--- src/rtl/gates_stim_sequencer.sv ---
// Operand generator for the two-input gates block.
// Manual mode passes two debounced switches through to a/b; auto mode sweeps
// the truth table 00,01,10,11 with a fixed dwell per vector, and flags each new
// vector with a one-cycle vec_valid strobe plus a done pulse at sweep end.
module gates_stim_sequencer #(
    parameter int DWELL      = 50,
    parameter int DEB_CYCLES = 4,
    parameter int CNT_W      = 8
) (
    input  logic       clk,
    input  logic       rst_n,
    input  logic       mode,
    input  logic       start,
    input  logic       sw_a,
    input  logic       sw_b,
    output logic       a,
    output logic       b,
    output logic [1:0] vec_idx,
    output logic       vec_valid,
    output logic       busy,
    output logic       done
);

    typedef enum logic [1:0] {
        IDLE  = 2'd0,
        SWEEP = 2'd1,
        DONE  = 2'd2
    } state_t;

    localparam logic [CNT_W-1:0] DEB_LAST   = CNT_W'(DEB_CYCLES - 1);
    localparam logic [CNT_W-1:0] DWELL_LAST = CNT_W'(DWELL - 1);

    // Bit 1 carries operand a, bit 0 carries operand b throughout.
    logic [1:0]       sw;
    logic [1:0]       sync_p0;
    logic [1:0]       sync_p1;
    logic [1:0]       stable;
    logic [1:0]       deb_hit;
    logic [1:0]       deb;
    logic [CNT_W-1:0] deb_cnt [2];

    state_t           state;
    state_t           state_next;
    logic [1:0]       ab;
    logic [1:0]       ab_next;
    logic [CNT_W-1:0] dwell;
    logic [CNT_W-1:0] dwell_next;
    logic             busy_next;
    logic             done_next;
    logic             force_vv;
    logic             vv_next;

    assign sw      = {sw_a, sw_b};
    assign a       = ab[1];
    assign b       = ab[0];
    assign vec_idx = ab;

    // Debounced value seen by the FSM: the stable value, already flipped in
    // the cycle whose edge will commit the toggle, so the output register
    // picks up the change on that same edge.
    always_comb begin
        deb_hit = '0;
        deb     = '0;
        for (int i = 0; i < 2; i++) begin
            deb_hit[i] = (sync_p1[i] != stable[i]) && (deb_cnt[i] == DEB_LAST);
            deb[i]     = stable[i] ^ deb_hit[i];
        end
    end

    // Two-flop synchronizers and per-input debounce counters; run in every state.
    always_ff @(posedge clk or negedge rst_n) begin
        if (!rst_n) begin
            sync_p0 <= '0;
            sync_p1 <= '0;
            stable  <= '0;
            for (int i = 0; i < 2; i++) begin
                deb_cnt[i] <= '0;
            end
        end else begin
            sync_p0 <= sw;
            sync_p1 <= sync_p0;
            for (int i = 0; i < 2; i++) begin
                if (sync_p1[i] != stable[i]) begin
                    if (deb_hit[i]) begin
                        stable[i]  <= ~stable[i];
                        deb_cnt[i] <= '0;
                    end else begin
                        deb_cnt[i] <= deb_cnt[i] + CNT_W'(1);
                    end
                end else begin
                    deb_cnt[i] <= '0;
                end
            end
        end
    end

    // Next-state and next-output decode for the sequencer.
    always_comb begin
        state_next = state;
        ab_next    = ab;
        dwell_next = dwell;
        busy_next  = busy;
        done_next  = 1'b0;
        force_vv   = 1'b0;
        unique case (state)
            IDLE: begin
                if (mode) begin
                    if (start) begin
                        state_next = SWEEP;
                        ab_next    = 2'b00;
                        dwell_next = '0;
                        busy_next  = 1'b1;
                        force_vv   = 1'b1;
                    end
                end else begin
                    ab_next = deb;
                end
            end
            SWEEP: begin
                if (dwell == DWELL_LAST) begin
                    dwell_next = '0;
                    if (ab == 2'b11) begin
                        state_next = DONE;
                        done_next  = 1'b1;
                    end else begin
                        ab_next = ab + 2'd1;
                    end
                end else begin
                    dwell_next = dwell + CNT_W'(1);
                end
            end
            DONE: begin
                state_next = IDLE;
                busy_next  = 1'b0;
            end
            default: begin
                state_next = IDLE;
                busy_next  = 1'b0;
            end
        endcase
        // Vector 0 of a sweep is always announced, even if a/b were already 00.
        vv_next = force_vv || (ab_next != ab);
    end

    // State, operand and strobe registers.
    always_ff @(posedge clk or negedge rst_n) begin
        if (!rst_n) begin
            state     <= IDLE;
            ab        <= 2'b00;
            dwell     <= '0;
            busy      <= 1'b0;
            done      <= 1'b0;
            vec_valid <= 1'b0;
        end else begin
            state     <= state_next;
            ab        <= ab_next;
            dwell     <= dwell_next;
            busy      <= busy_next;
            done      <= done_next;
            vec_valid <= vv_next;
        end
    end

endmodule

--- config.mk ---
export PLATFORM = asap7
export DESIGN_NAME = gates_stim_sequencer
export DESIGN_NICKNAME = d
export VERILOG_FILES = /design/src/rtl/gates_stim_sequencer.sv
export SDC_FILE = /design/constraint.sdc
export NUM_CORES = 1
export LEC_CHECK = 0
export ABC_AREA = 1
export BUFFER_PORTS_ARGS = -buffer_cell BUFx2_ASAP7_75t_R
export CORE_MARGIN = 1
export CORE_UTILIZATION = 55
export CORNER = BC
export CTS_CLUSTER_SIZE = 10
export DETAILED_ROUTE_END_ITERATION = 16
export PLACE_DENSITY = 0.75
export SLEW_MARGIN = 40
export SYNTH_ARGS = -nofsm -noshare
export SYNTH_HDL_FRONTEND = slang
export SYNTH_SLANG_ARGS = --single-unit
--- constraint.sdc ---
# times in ps, capacitances in fF
create_clock -name clk -period 201 [get_ports clk]
set_input_delay 40.2 -clock clk [delete_from_list [all_inputs] [get_ports clk]]
set_output_delay 40.2 -clock clk [all_outputs]
set_load 5 [all_outputs]
Yosys cells after proc, flatten, opt, wreduce, memory -nomap -nowiden
Index checks and enable logic that the tools add are counted.
{ "totals": {"ff_bits": 37, "inputBits": 6, "word_cells": 70, "out_inout_bits": 7} }
{ "op_classes": {"n_bitwise": 5, "addsub": 4, "mux": 27, "n_reduce_logical": 10, "n_eq_ne": 12} }
{ "op_table": {"columns": ["operator", "n"], "rows": [
  ["2-to-1 mux 8 bit", 7],
  ["adder 8 x 1 -> 8 bit, second input constant", 3],
  ["equality test 8 x 2 -> 1 bit, second input constant", 2],
  ["2-to-1 mux 2 bit", 8],
  ["case mux 8 bit (2 select lines)", 1],
  ["equality test 8 x 6 -> 1 bit, second input constant", 1],
  ["2-to-1 mux 1 bit", 8],
  ["!= test 2 bit, second input constant", 4],
  ["case mux 2 bit (2 select lines)", 2],
  ["AND reduction 3 bit", 2],
  ["AND reduction 2 bit", 2],
  ["AND reduction 4 bit", 1],
  ["inverter 1 bit", 3],
  ["adder 2 x 1 -> 2 bit, second input constant", 1],
  ["equality test 2 x 1 -> 1 bit, second input constant", 1],
  ["equality test 2 bit, second input constant", 1],
  ["logical AND 1 bit", 2],
  ["logical NOT 2 bit", 1],
  ["!= test 1 bit", 2],
  ["!= test 2 bit", 1],
  ["case mux 1 bit (2 select lines)", 1],
  ["nonzero test 2 bit", 1],
  ["bitwise XOR 1 bit", 2],
  ["logical OR 1 bit", 1]
]} }

Logic depth before layout (Yosys ltp)
Gate-level depths: netlist (run 1).
{ "logic_depth": {"depth_word": 7, "mapped_depth": 9, "mapped_depth_nobuf": 9} }

Worst setup path before layout (run 1)
Ideal clock, no wire load.
{ "synth_timing": {"kind": "register to register", "from": "register deb_cnt[3] (netlist bit)", "to": "register vec_valid", "path_stages_with_launch": 10, "n_path_buf": 0, "period_less_slack_ps": 167.1, "arrival_time_ps": 152.0, "path_slack_ps": 33.9, "required_time_ps": 185.9, "path_cell_list": "DFFASRHQNx1 > NAND2x1 > NOR2x1 > INVx2 > OAI21x1 > NAND2x1 > OAI21x1 > OAI21x1 > NOR2x1 > OAI21x1"} }
{ "synth_via": {"elab_chain_len": 7} }
{ "synth_lines": {"columns": ["item", "line_no", "text"], "rows": [
  ["start, declared", "40", "logic [CNT_W-1:0] deb_cnt [2];"],
  ["start signal, assigned by index", "88", "deb_cnt[i] <= deb_cnt[i] + CNT_W'(1);"],
  ["equality test 8 x 2 -> 1 bit", "65", "deb_hit[i] = (sync_p1[i] != stable[i]) && (deb_cnt[i] == DEB_LAST);"],
  ["logical AND 1 bit", "65", null],
  ["bitwise XOR 1 bit", "66", "deb[i] = stable[i] ^ deb_hit[i];"],
  ["2-to-1 mux 2 bit", "107", "if (mode) begin"],
  ["case mux 2 bit (2 select lines)", "105", "unique case (state)"],
  ["!= test 2 bit", "142", "vv_next = force_vv || (ab_next != ab);"],
  ["logical OR 1 bit", "142", null],
  ["net vv_next", "51", "logic vv_next;"],
  ["end signal, assigned", "160", "vec_valid <= vv_next;"],
  ["end, declared", "19", "output logic vec_valid,"]
]} }
The timed path passes the listed nets, and every way through them passes these cells.
A chain may end at the register's enable or synchronous reset.

Worst setup path after layout (run 1)
{ "layout_timing": {"from": "register ab[0], in the netlist vec_idx[0]", "to": "output vec_idx[0]"} }
{ "layout_rtl": {"columns": ["item", "line_no", "text"], "rows": [
  ["start, declared", "44", "logic [1:0] ab;"],
  ["start signal, assigned", "156", "ab <= ab_next;"],
  ["end, declared", "18", "output logic [1:0] vec_idx,"]
]} }
No word-level cell between the ends.

==> results of run 1 <==
## cell usage in the layout (no fill, tap or decap), types with 2 or more instances in the layout
master and count:
BUFx2 20, AO32x1 3, AND2x2 11, NAND2x1 20, AND2x4 4, XOR2x2 4
OA21x2 4, NAND2x2 5, INVx2 9, AND3x1 11, TIEHIx1 37, INVx3 2
AO21x1 11, BUFx12 2, NOR3x1 2, DFFASRHQNx1 37, NOR2x2 10, NOR2x1 17
INVx1 42, AND3x2 2, OAI21x1 12, XOR2x1 2, NAND3x1 5, AOI21x1 5
## repair_timing
item                                   in CTS  in global routing
endpoints found under the hold margin       2                  0
hold buffers                                2                  0
setup endpoints to repair                   0                  0
## layer usage
metal	global-route usage, %	vias up	share of wire (%)
M1	-	766	-
M5	1.81	0	1.9
M2	14.5	1005	41
M4	2.37	11	7.6
M6	0	0	0
M3	12.7	62	49
M7	0	-	0
## worst min path at each step
stage / to / slack (ps) / depth (start not counted)
6_report: sync_p0[1] / 9 / 2
4_1_cts: sync_p0[1] / 9 / 2
5_1_grt: sync_p0[1] / 8 / 2
3_5_place_dp: sync_p1[1] / 31 / 1
2_1_floorplan: busy / 23 / 0
3_3_place_gp: sync_p1[0] / 31 / 1
## state kept, by name, indices dropped and copies added (netlist names)
name and flops:
deb_cnt 16, dwell 8, stable 2, state 2, sync_p0 2, sync_p1 2, vec_idx 2, busy 1
done 1, vec_valid 1
## area by class of cell
| cell class | count | area, µm² | area share [%] |
|---|---|---|---|
| repair buffers | 15 | 1.11 | 3.04 |
| multi-input cells | 133 | 14.6 | 40.1 |
| clock buffers | 8 | 0.904 | 2.48 |
| well taps | 54 | 1.57 | 4.32 |
| inverters | 54 | 2.60 | 7.12 |
| tie cells | 37 | 1.62 | 4.44 |
| flip-flops and latches | 37 | 14.0 | 38.5 |
## power by group
group / switching (mW) / total [mW] / internal [mW]
Sequential: 0.0766 / 0.392 / 0.315
Clock: 0.0908 / 0.198 / 0.107
Combinational: 0.257 / 0.441 / 0.184
Total: 0.424 / 1.03 / 0.606
## cell families after synthesis
kind of cell | Yosys count | share of synthesized area [%]
other | 1 | 0.138
and+or+nand+nor | 89 | 30.2
DFF | 37 | 44.3
xor gates and xnor gates | 6 | 3.13
AOI/OAI and AO/OA | 38 | 12.8
buffers and inverters | 58 | 9.39
## metrics by stage
step | setup WS [ps] | total power [mW] | cell area [µm²]
after floorplan | 33.9 | 0.790 | 33.3
after global placement | 27.5 | 0.837 | 35.4
after detailed placement | 26.7 | 0.840 | 35.4
after CTS | 18.1 | 1.04 | 36.5
after global routing | 13.7 | 1.07 | 36.5
final | 18.8 | 1.03 | 36.5
==> flow_metrics.py, run 1 <==
metrics = {
    "run_status": {
        "status": "complete, no violations",
    },
    "floorplanning": {
        "die-area_um2": 91.9,
        "chipWidth_um": 9.59,
        "io_pins": 13,
        "fp-row-count": 27,
        "dieHeight_um": 9.59,
        "start_util_pct": 57.5,
        "core_um2": 55.1,
    },
    "route": {
        "wl_m4_um": 32,
        "ant_nets": 0,
        "wl_um": 421,
        "vias": 1844,
        "m2Wirelength_um": 173,
        "drt_iter0_markers": 31,
        "drt-vias-per-instance": 5.46,
        "drc_errors": 0,
        "dr.pass1.iters": 4,
        "wl_per_cell_um": 1.25,
        "m3_length_um": 207,
    },
    "synthesis": {
        "netlist_instances": 229,
        "async_flop_share_pct": 100,
        "synth.top_cell.area_share_pct": 44.3,
        "yosys_register_bits": 37,
        "netlist_area_um2": 31.7,
        "yosysWarnings": 1,
        "syn_area_per_cell_um2": 0.138,
        "yosysMostFrequentCell": "INVx1",
        "synthTopCellsByCount": "INVx1, DFFASRHQNx1, NAND2x1, NOR2x1, OAI21x1",
        "post-synth-top-area-cell": "DFFASRHQNx1",
        "ys_seq_area_share_pct": 44.3,
        "ys.flop_type": "DFFASRHQNx1",
        "synthTopCellsByArea": "DFFASRHQNx1, INVx1, NAND2x1",
        "synth_cell_types": 31,
    },
    "timing": {
        "hold_viol": 0,
        "worst_pin_slew_ps": 116,
        "max_slew_margin_pct": 63.7,
        "setup_viol": 0,
        "clock.fmax_mhz": 5490,
        "drv_slew": 0,
        "hold_ws_ps": 9.48,
        "rsz0062_at_grt": "false",
        "min_period_over_period_pct": 90.7,
        "period_minus_slack_ps": 182,
        "skew_ps": 3.52,
        "timing.setup.tns_ps": 0,
    },
    "global_routing": {
        "grt_usage_pct": 6.40,
        "grt.overflow.total": 0,
        "grt_max_degree": 38,
        "grt_pass1_wl_um": 738,
        "grt_pass1_vias": 1734,
    },
    "clock_network": {
        "cts_buffers": 5,
        "cts_tree": "built",
        "cts.sink_count": 37,
        "cts_post_setup_buffers_inserted": 0,
        "cts_root_buf": "BUFx2",
        "cts_resized": 0,
        "clock_path_buffers": 2,
        "htree_levels": 2,
        "path_clk_slew_ps": 25,
        "insertion_delay_ps": 38,
    },
    "final_layout": {
        "fin_cells": 338,
        "syn_to_final_growth_pct": 15.1,
        "fillerInstances": 302,
        "antennaDiodeCount": 0,
        "post-route-util_pct": 66.2,
        "drive_gt1_share_pct": 27.5,
        "final_net_count": 289,
    },
    "critical_path": {
        "critical_path.endpoint": "vec_idx[0]",
        "worstPathCellList": "INVx2 -> BUFx2",
        "r2r-start": "deb_cnt[3]",
        "crit_path_max_incr_delay_ps": 58,
        "path_delay_family": "flip-flops",
        "slowest_stage": "DFFASRHQNx1",
        "crit_buf_inv": 2,
        "crit_fanout": 6,
        "r2r-end": "vec_valid",
        "cp.arrival_ps": 142,
        "reg2regPathDepth": 9,
        "cp-startpoint": "vec_idx[0]",
        "crit_cells": 2,
        "rrSetupSlack_ps": 25,
        "path_class": "flop to primary output",
        "cp-end-kind": "primary output",
        "required_ps": 161,
        "start_kind": "flop",
    },
    "hold_path": {
        "holdCritStartpoint": "sw_a",
        "hp-class": "input port to flop",
    },
    "power_and_ir_drop": {
        "leakagePower_nw": 17.8,
        "ir_worst_vdd_v": 0.00660,
        "power_density_mw_per_mm2": 28300,
    },
    "placed_design": {
        "hpwlAfterDp_um": 332,
        "dpl.cell_count": 328,
        "io_buffers": 12,
        "globalplace.congestion": 0.515,
    },
    "flow_run": {
        "max-cap-violations": 0,
    },
}
Power figures use the tool's default switching activity.
==> run 2, diff against run 1 <==
clock period = 210 ps   (was 201 ps; I/O delays follow)
==> run 2 against run 1 <==
Global-route usage increased by 0.27 points. Clock-buffer cell count unchanged. Combinational power decreased by 4%. First-iteration DRC count decreased by 26%.
==> flow_metrics.py, run 2 (same netlist as run 1, synthesis figures left out) <==
metrics = {
    "final_layout": {
        "antennaDiodeCount": 0,
        "biggestRegsByFlops": "deb_cnt (16), dwell (8)",
        "layout_commonest_cell": "INVx1",
        "finalInstanceArea_um2": 36.4,
        "drive_gt1_share_pct": 27.2,
        "final_cell_mix": "INVx1, DFFASRHQNx1, TIEHIx1",
        "largest_reg_flops": 16,
        "syn_to_final_growth_pct": 15.0,
        "final_net_count": 288,
        "fillerInstances": 309,
        "top_register": "deb_cnt",
    },
    "critical_path": {
        "start_kind": "flop",
        "cp-end-kind": "flop",
        "cp.arrival_ps": 208,
        "required_ps": 234,
        "path_class": "flop to flop",
        "crit_fanout": 9,
    },
    "floorplanning": {
        "start_util_pct": 57.5,
        "chipWidth_um": 9.59,
        "dieHeight_um": 9.59,
        "die-area_um2": 91.9,
        "io_pins": 13,
        "fp-row-count": 27,
        "core_um2": 55.1,
    },
    "clock_network": {
        "htree_levels": 2,
        "insertion_delay_ps": 38,
        "path_clk_slew_ps": 25,
        "cts_resized": 0,
        "cts.sink_count": 37,
        "cts_hold_buf": 2,
        "cts_buffers": 5,
        "cts_root_buf": "BUFx2",
        "cts_post_setup_buffers_inserted": 0,
        "clock_path_buffers": 2,
        "cts_tree": "built",
    },
    "route": {
        "drt-vias-per-instance": 5.70,
        "vias": 1920,
        "drt_iter0_markers": 23,
        "m2Wirelength_um": 179,
        "ant_nets": 0,
        "drc_errors": 0,
        "wl_um": 440,
        "wl_per_cell_um": 1.31,
        "dr.pass1.iters": 2,
        "m3_length_um": 218,
        "wl_m4_um": 32,
    },
    "timing": {
        "setup_viol": 0,
        "timing.setup.tns_ps": 0,
        "rsz0062_at_grt": "false",
        "hold_viol": 0,
        "hold_ws_ps": 12.5,
        "min_period_over_period_pct": 87.4,
        "max_slew_margin_pct": 63.7,
        "clock.fmax_mhz": 5450,
        "drv_slew": 0,
        "worst_pin_slew_ps": 116,
        "skew_ps": 3.45,
        "period_minus_slack_ps": 183,
    },
    "placed_design": {
        "hpwlAfterDp_um": 347,
        "placed_area_um2": 35.3,
        "globalplace.congestion": 0.523,
        "io_buffers": 12,
    },
    "power_and_ir_drop": {
        "ir_worst_vdd_v": 0.00606,
        "leakagePower_nw": 17.6,
        "power_density_mw_per_mm2": 27200,
    },
    "flow_run": {
        "max-cap-violations": 0,
    },
    "global_routing": {
        "grt_usage_pct": 6.67,
        "grt.overflow.total": 0,
        "grt_max_degree": 38,
        "grt_pass1_wl_um": 762,
        "grt_pass1_vias": 1842,
    },
    "run_status": {
        "status": "complete, no violations",
    },
    "hold_path": {
        "hp-class": "input port to flop",
    },
}
run 2: cell count changes in the layout (fill, tap and decap cells not counted):
cell,before,now
BUFx8,0,2
BUFx12,2,1
BUFx2,20,19
BUFx3,1,0
run 2: critical path: stages, from the launching register on:
cell         delay [ps]
DFFASRHQNx1          71
AND2x4               30
INVx2                 8
NOR2x1               13
INVx1                10
OAI21x1               9
NOR2x1               10
NOR2x1               10
OAI21x1               7
run 2: path summary, 6_finish.rpt:
path / from / endpoint / slack [ps] / cells after the start
max: state[1] / vec_valid / 27 / 8
min: sw_a / sync_p0[1] / 12 / 2
max reg2reg: state[1] / vec_valid / 27 / 8
min reg2reg: sync_p0[1] / sync_p1[1] / 31 / 1
max in group asynchronous: rst_n / deb_cnt[0] / 164 / 1
min in group asynchronous: rst_n / dwell[1] / 22 / 1
run 2: routing by layer:
metal | global-route usage [%] | share of wire [%] | vias to the layer above
M1 | - | - | 764
M2 | 15.2 | 41 | 1066
M3 | 13.3 | 50 | 80
M4 | 2.33 | 7.3 | 10
M5 | 1.86 | 2.0 | 0
M6 | 0 | 0 | 0
M7 | 0 | 0 | -
run 2: layout make-up:
cell class | count | area (µm²) | share of cell area, %
clock buffers | 8 | 0.948 | 2.60
inverters | 54 | 2.60 | 7.13
flip-flops and latches | 37 | 14.0 | 38.5
multi-input cells | 133 | 14.6 | 40.2
well taps | 54 | 1.57 | 4.32
tie cells | 37 | 1.62 | 4.44
repair buffers | 14 | 1.02 | 2.80
run 2: report_power, final:
part | internal [mW] | switching (mW) | total [mW]
Sequential | 0.302 | 0.0749 | 0.377
Combinational | 0.176 | 0.248 | 0.424
Clock | 0.107 | 0.0846 | 0.191
run 2: stage by stage:
stage          cells  util, %  setup slack (ps)  power, mW
2_1_floorplan    265        -              42.9      0.756
3_3_place_gp     327     64.1              33.8      0.805
3_5_place_dp     327     64.1              32.9      0.808
4_1_cts          337     66.1              26.3      0.998
5_1_grt          337     66.1              17.4       1.03
6_report         337     66.1              26.5      0.992
==> run 3, diff against run 2 <==
CELL_PAD_IN_SITES_DETAIL_PLACEMENT = 0   (was not set)
CELL_PAD_IN_SITES_GLOBAL_PLACEMENT = 1   (was not set)
CORE_UTILIZATION = 53   (was 55)
PLACE_DENSITY = not set   (was 0.75)
PLACE_DENSITY_LB_ADDON = 0.1   (was not set)
==> run 3 against run 2 <==
Clock-buffer cell count fell by 1. Clock skew fell by 0.39 ps. Clock power fell by 27%. Global-route usage fell by 0.45 points. Non-clock buffer count did not move. Sequential cell count did not move. Sequential power barely moved. Critical endpoint is now b.
==> flow_metrics.py, run 3 (same netlist as run 1, synthesis figures left out) <==
metrics = {
    "power_and_ir_drop": {
        "ir_worst_vdd_v": 0.00468,
        "power_density_mw_per_mm2": 26000,
        "leakagePower_nw": 17.3,
        "power_mw": 0.940,
    },
    "global_routing": {
        "grt_pass1_vias": 1788,
        "grt_usage_pct": 6.21,
        "grt.overflow.total": 0,
        "grt_pass1_wl_um": 765,
        "grt_max_degree": 38,
    },
    "placed_design": {
        "place_ws_ps": 32.0,
        "io_buffers": 12,
        "dpl.cell_count": 329,
        "globalplace.congestion": 0.527,
        "hpwlAfterDp_um": 353,
    },
    "timing": {
        "period_minus_slack_ps": 182,
        "min_period_over_period_pct": 86.7,
        "rsz0062_at_grt": "false",
        "worst_pin_slew_ps": 116,
        "hold_viol": 0,
        "timing.setup.tns_ps": 0,
        "skew_ps": 3.06,
        "max_slew_margin_pct": 63.7,
        "timing.final.ws_setup_ps": 28.0,
        "drv_slew": 0,
        "setup_viol": 0,
        "clock.fmax_mhz": 5500,
    },
    "final_layout": {
        "post-route-util_pct": 62.3,
        "drive_gt1_share_pct": 27.0,
        "top_register": "deb_cnt",
        "layout_commonest_cell": "INVx1",
        "multiInputGateArea_um2": 14.6,
        "biggestRegsByFlops": "deb_cnt (16), dwell (8)",
        "largest_reg_flops": 16,
        "antennaDiodeCount": 0,
        "fin_cells": 338,
        "regArea_um2": 14.0,
        "final_cell_mix": "INVx1, DFFASRHQNx1, TIEHIx1",
        "fillerInstances": 326,
        "final_net_count": 288,
        "syn_to_final_growth_pct": 14.1,
    },
    "clock_network": {
        "htree_levels": 2,
        "cts_buffers": 5,
        "path_clk_slew_ps": 24,
        "cts_tree": "built",
        "cts.sink_count": 37,
        "cts_root_buf": "BUFx2",
        "clock_path_buffers": 2,
        "cts_resized": 0,
        "insertion_delay_ps": 38,
    },
    "hold_path": {
        "hp-class": "input port to flop",
    },
    "route": {
        "dr.pass1.iters": 3,
        "wl_um": 439,
        "drc_errors": 0,
        "vias": 1894,
        "wl_per_cell_um": 1.30,
        "drt_iter0_markers": 15,
        "ant_nets": 0,
        "drt-vias-per-instance": 5.60,
    },
    "critical_path": {
        "cp.arrival_ps": 140,
        "cp-end-kind": "primary output",
        "crit_fanout": 6,
        "required_ps": 168,
        "path_class": "flop to primary output",
        "start_kind": "flop",
    },
    "flow_run": {
        "max-cap-violations": 0,
    },
    "run_status": {
        "status": "complete, no violations",
    },
    "floorplanning": {
        "chipWidth_um": 9.73,
        "fp-row-count": 28,
        "core_um2": 58.0,
        "start_util_pct": 54.7,
        "die-area_um2": 94.7,
        "dieHeight_um": 9.73,
        "io_pins": 13,
    },
}
[run 3: timing repair]
action	4_1_cts	5_1_grt
hold buffers	2	0
endpoints found under the hold margin	2	0
setup buffers	0	0
[run 3: power breakdown]
group,internal [mW],switching (mW),total [mW]
Clock,0.0596,0.0807,0.140
Combinational,0.176,0.246,0.422
Sequential,0.302,0.0757,0.378
Total,0.538,0.403,0.940
[run 3: final cells by class]
| class | instances | share of cell area (%) |
|---|---|---|
| clock buffers | 7 | 1.69 |
| inverters | 54 | 7.18 |
| multi-input cells | 133 | 40.5 |
| flip-flops and latches | 37 | 38.8 |
| well taps | 56 | 4.52 |
| tie cells | 37 | 4.48 |
| repair buffers | 14 | 2.82 |
[run 3: final timing paths]
kind | start | end | slack (ps) | depth (start not counted)
max | vec_idx[0] | b | 28 | 2
min | sw_b | sync_p0[0] | 12 | 2
max reg2reg | state[1] | vec_valid | 29 | 8
min reg2reg | sync_p0[1] | sync_p1[1] | 30 | 1
max in group asynchronous | rst_n | dwell[6] | 164 | 1
min in group asynchronous | rst_n | deb_cnt[11] | 24 | 1
[run 3: per-stage QoR]
step                      hold slack, ps  cell area [µm²]
final                               12.1             36.1
after global routing                9.57             36.1
after CTS                           11.3             36.1
after detailed placement            32.0             35.4
after global placement              31.7             35.4
after floorplan                     25.1             33.3
[run 3: worst max-delay path, stage by stage (launching register included)]
cell and delay, ps:
DFFASRHQNx1 58, INVx2 20, BUFx2 24
[run 3: metal layers]
metal	wire length, µm	GRT usage [%]	part of all wire [%]	vias to the layer above
M1	-	-	-	764
M2	186	14.5	42	1047
M3	209	11.6	48	67
M4	31	2.24	7.1	16
M5	12	2.15	2.7	0
M6	0	0	0	0
M7	0	0	0	-
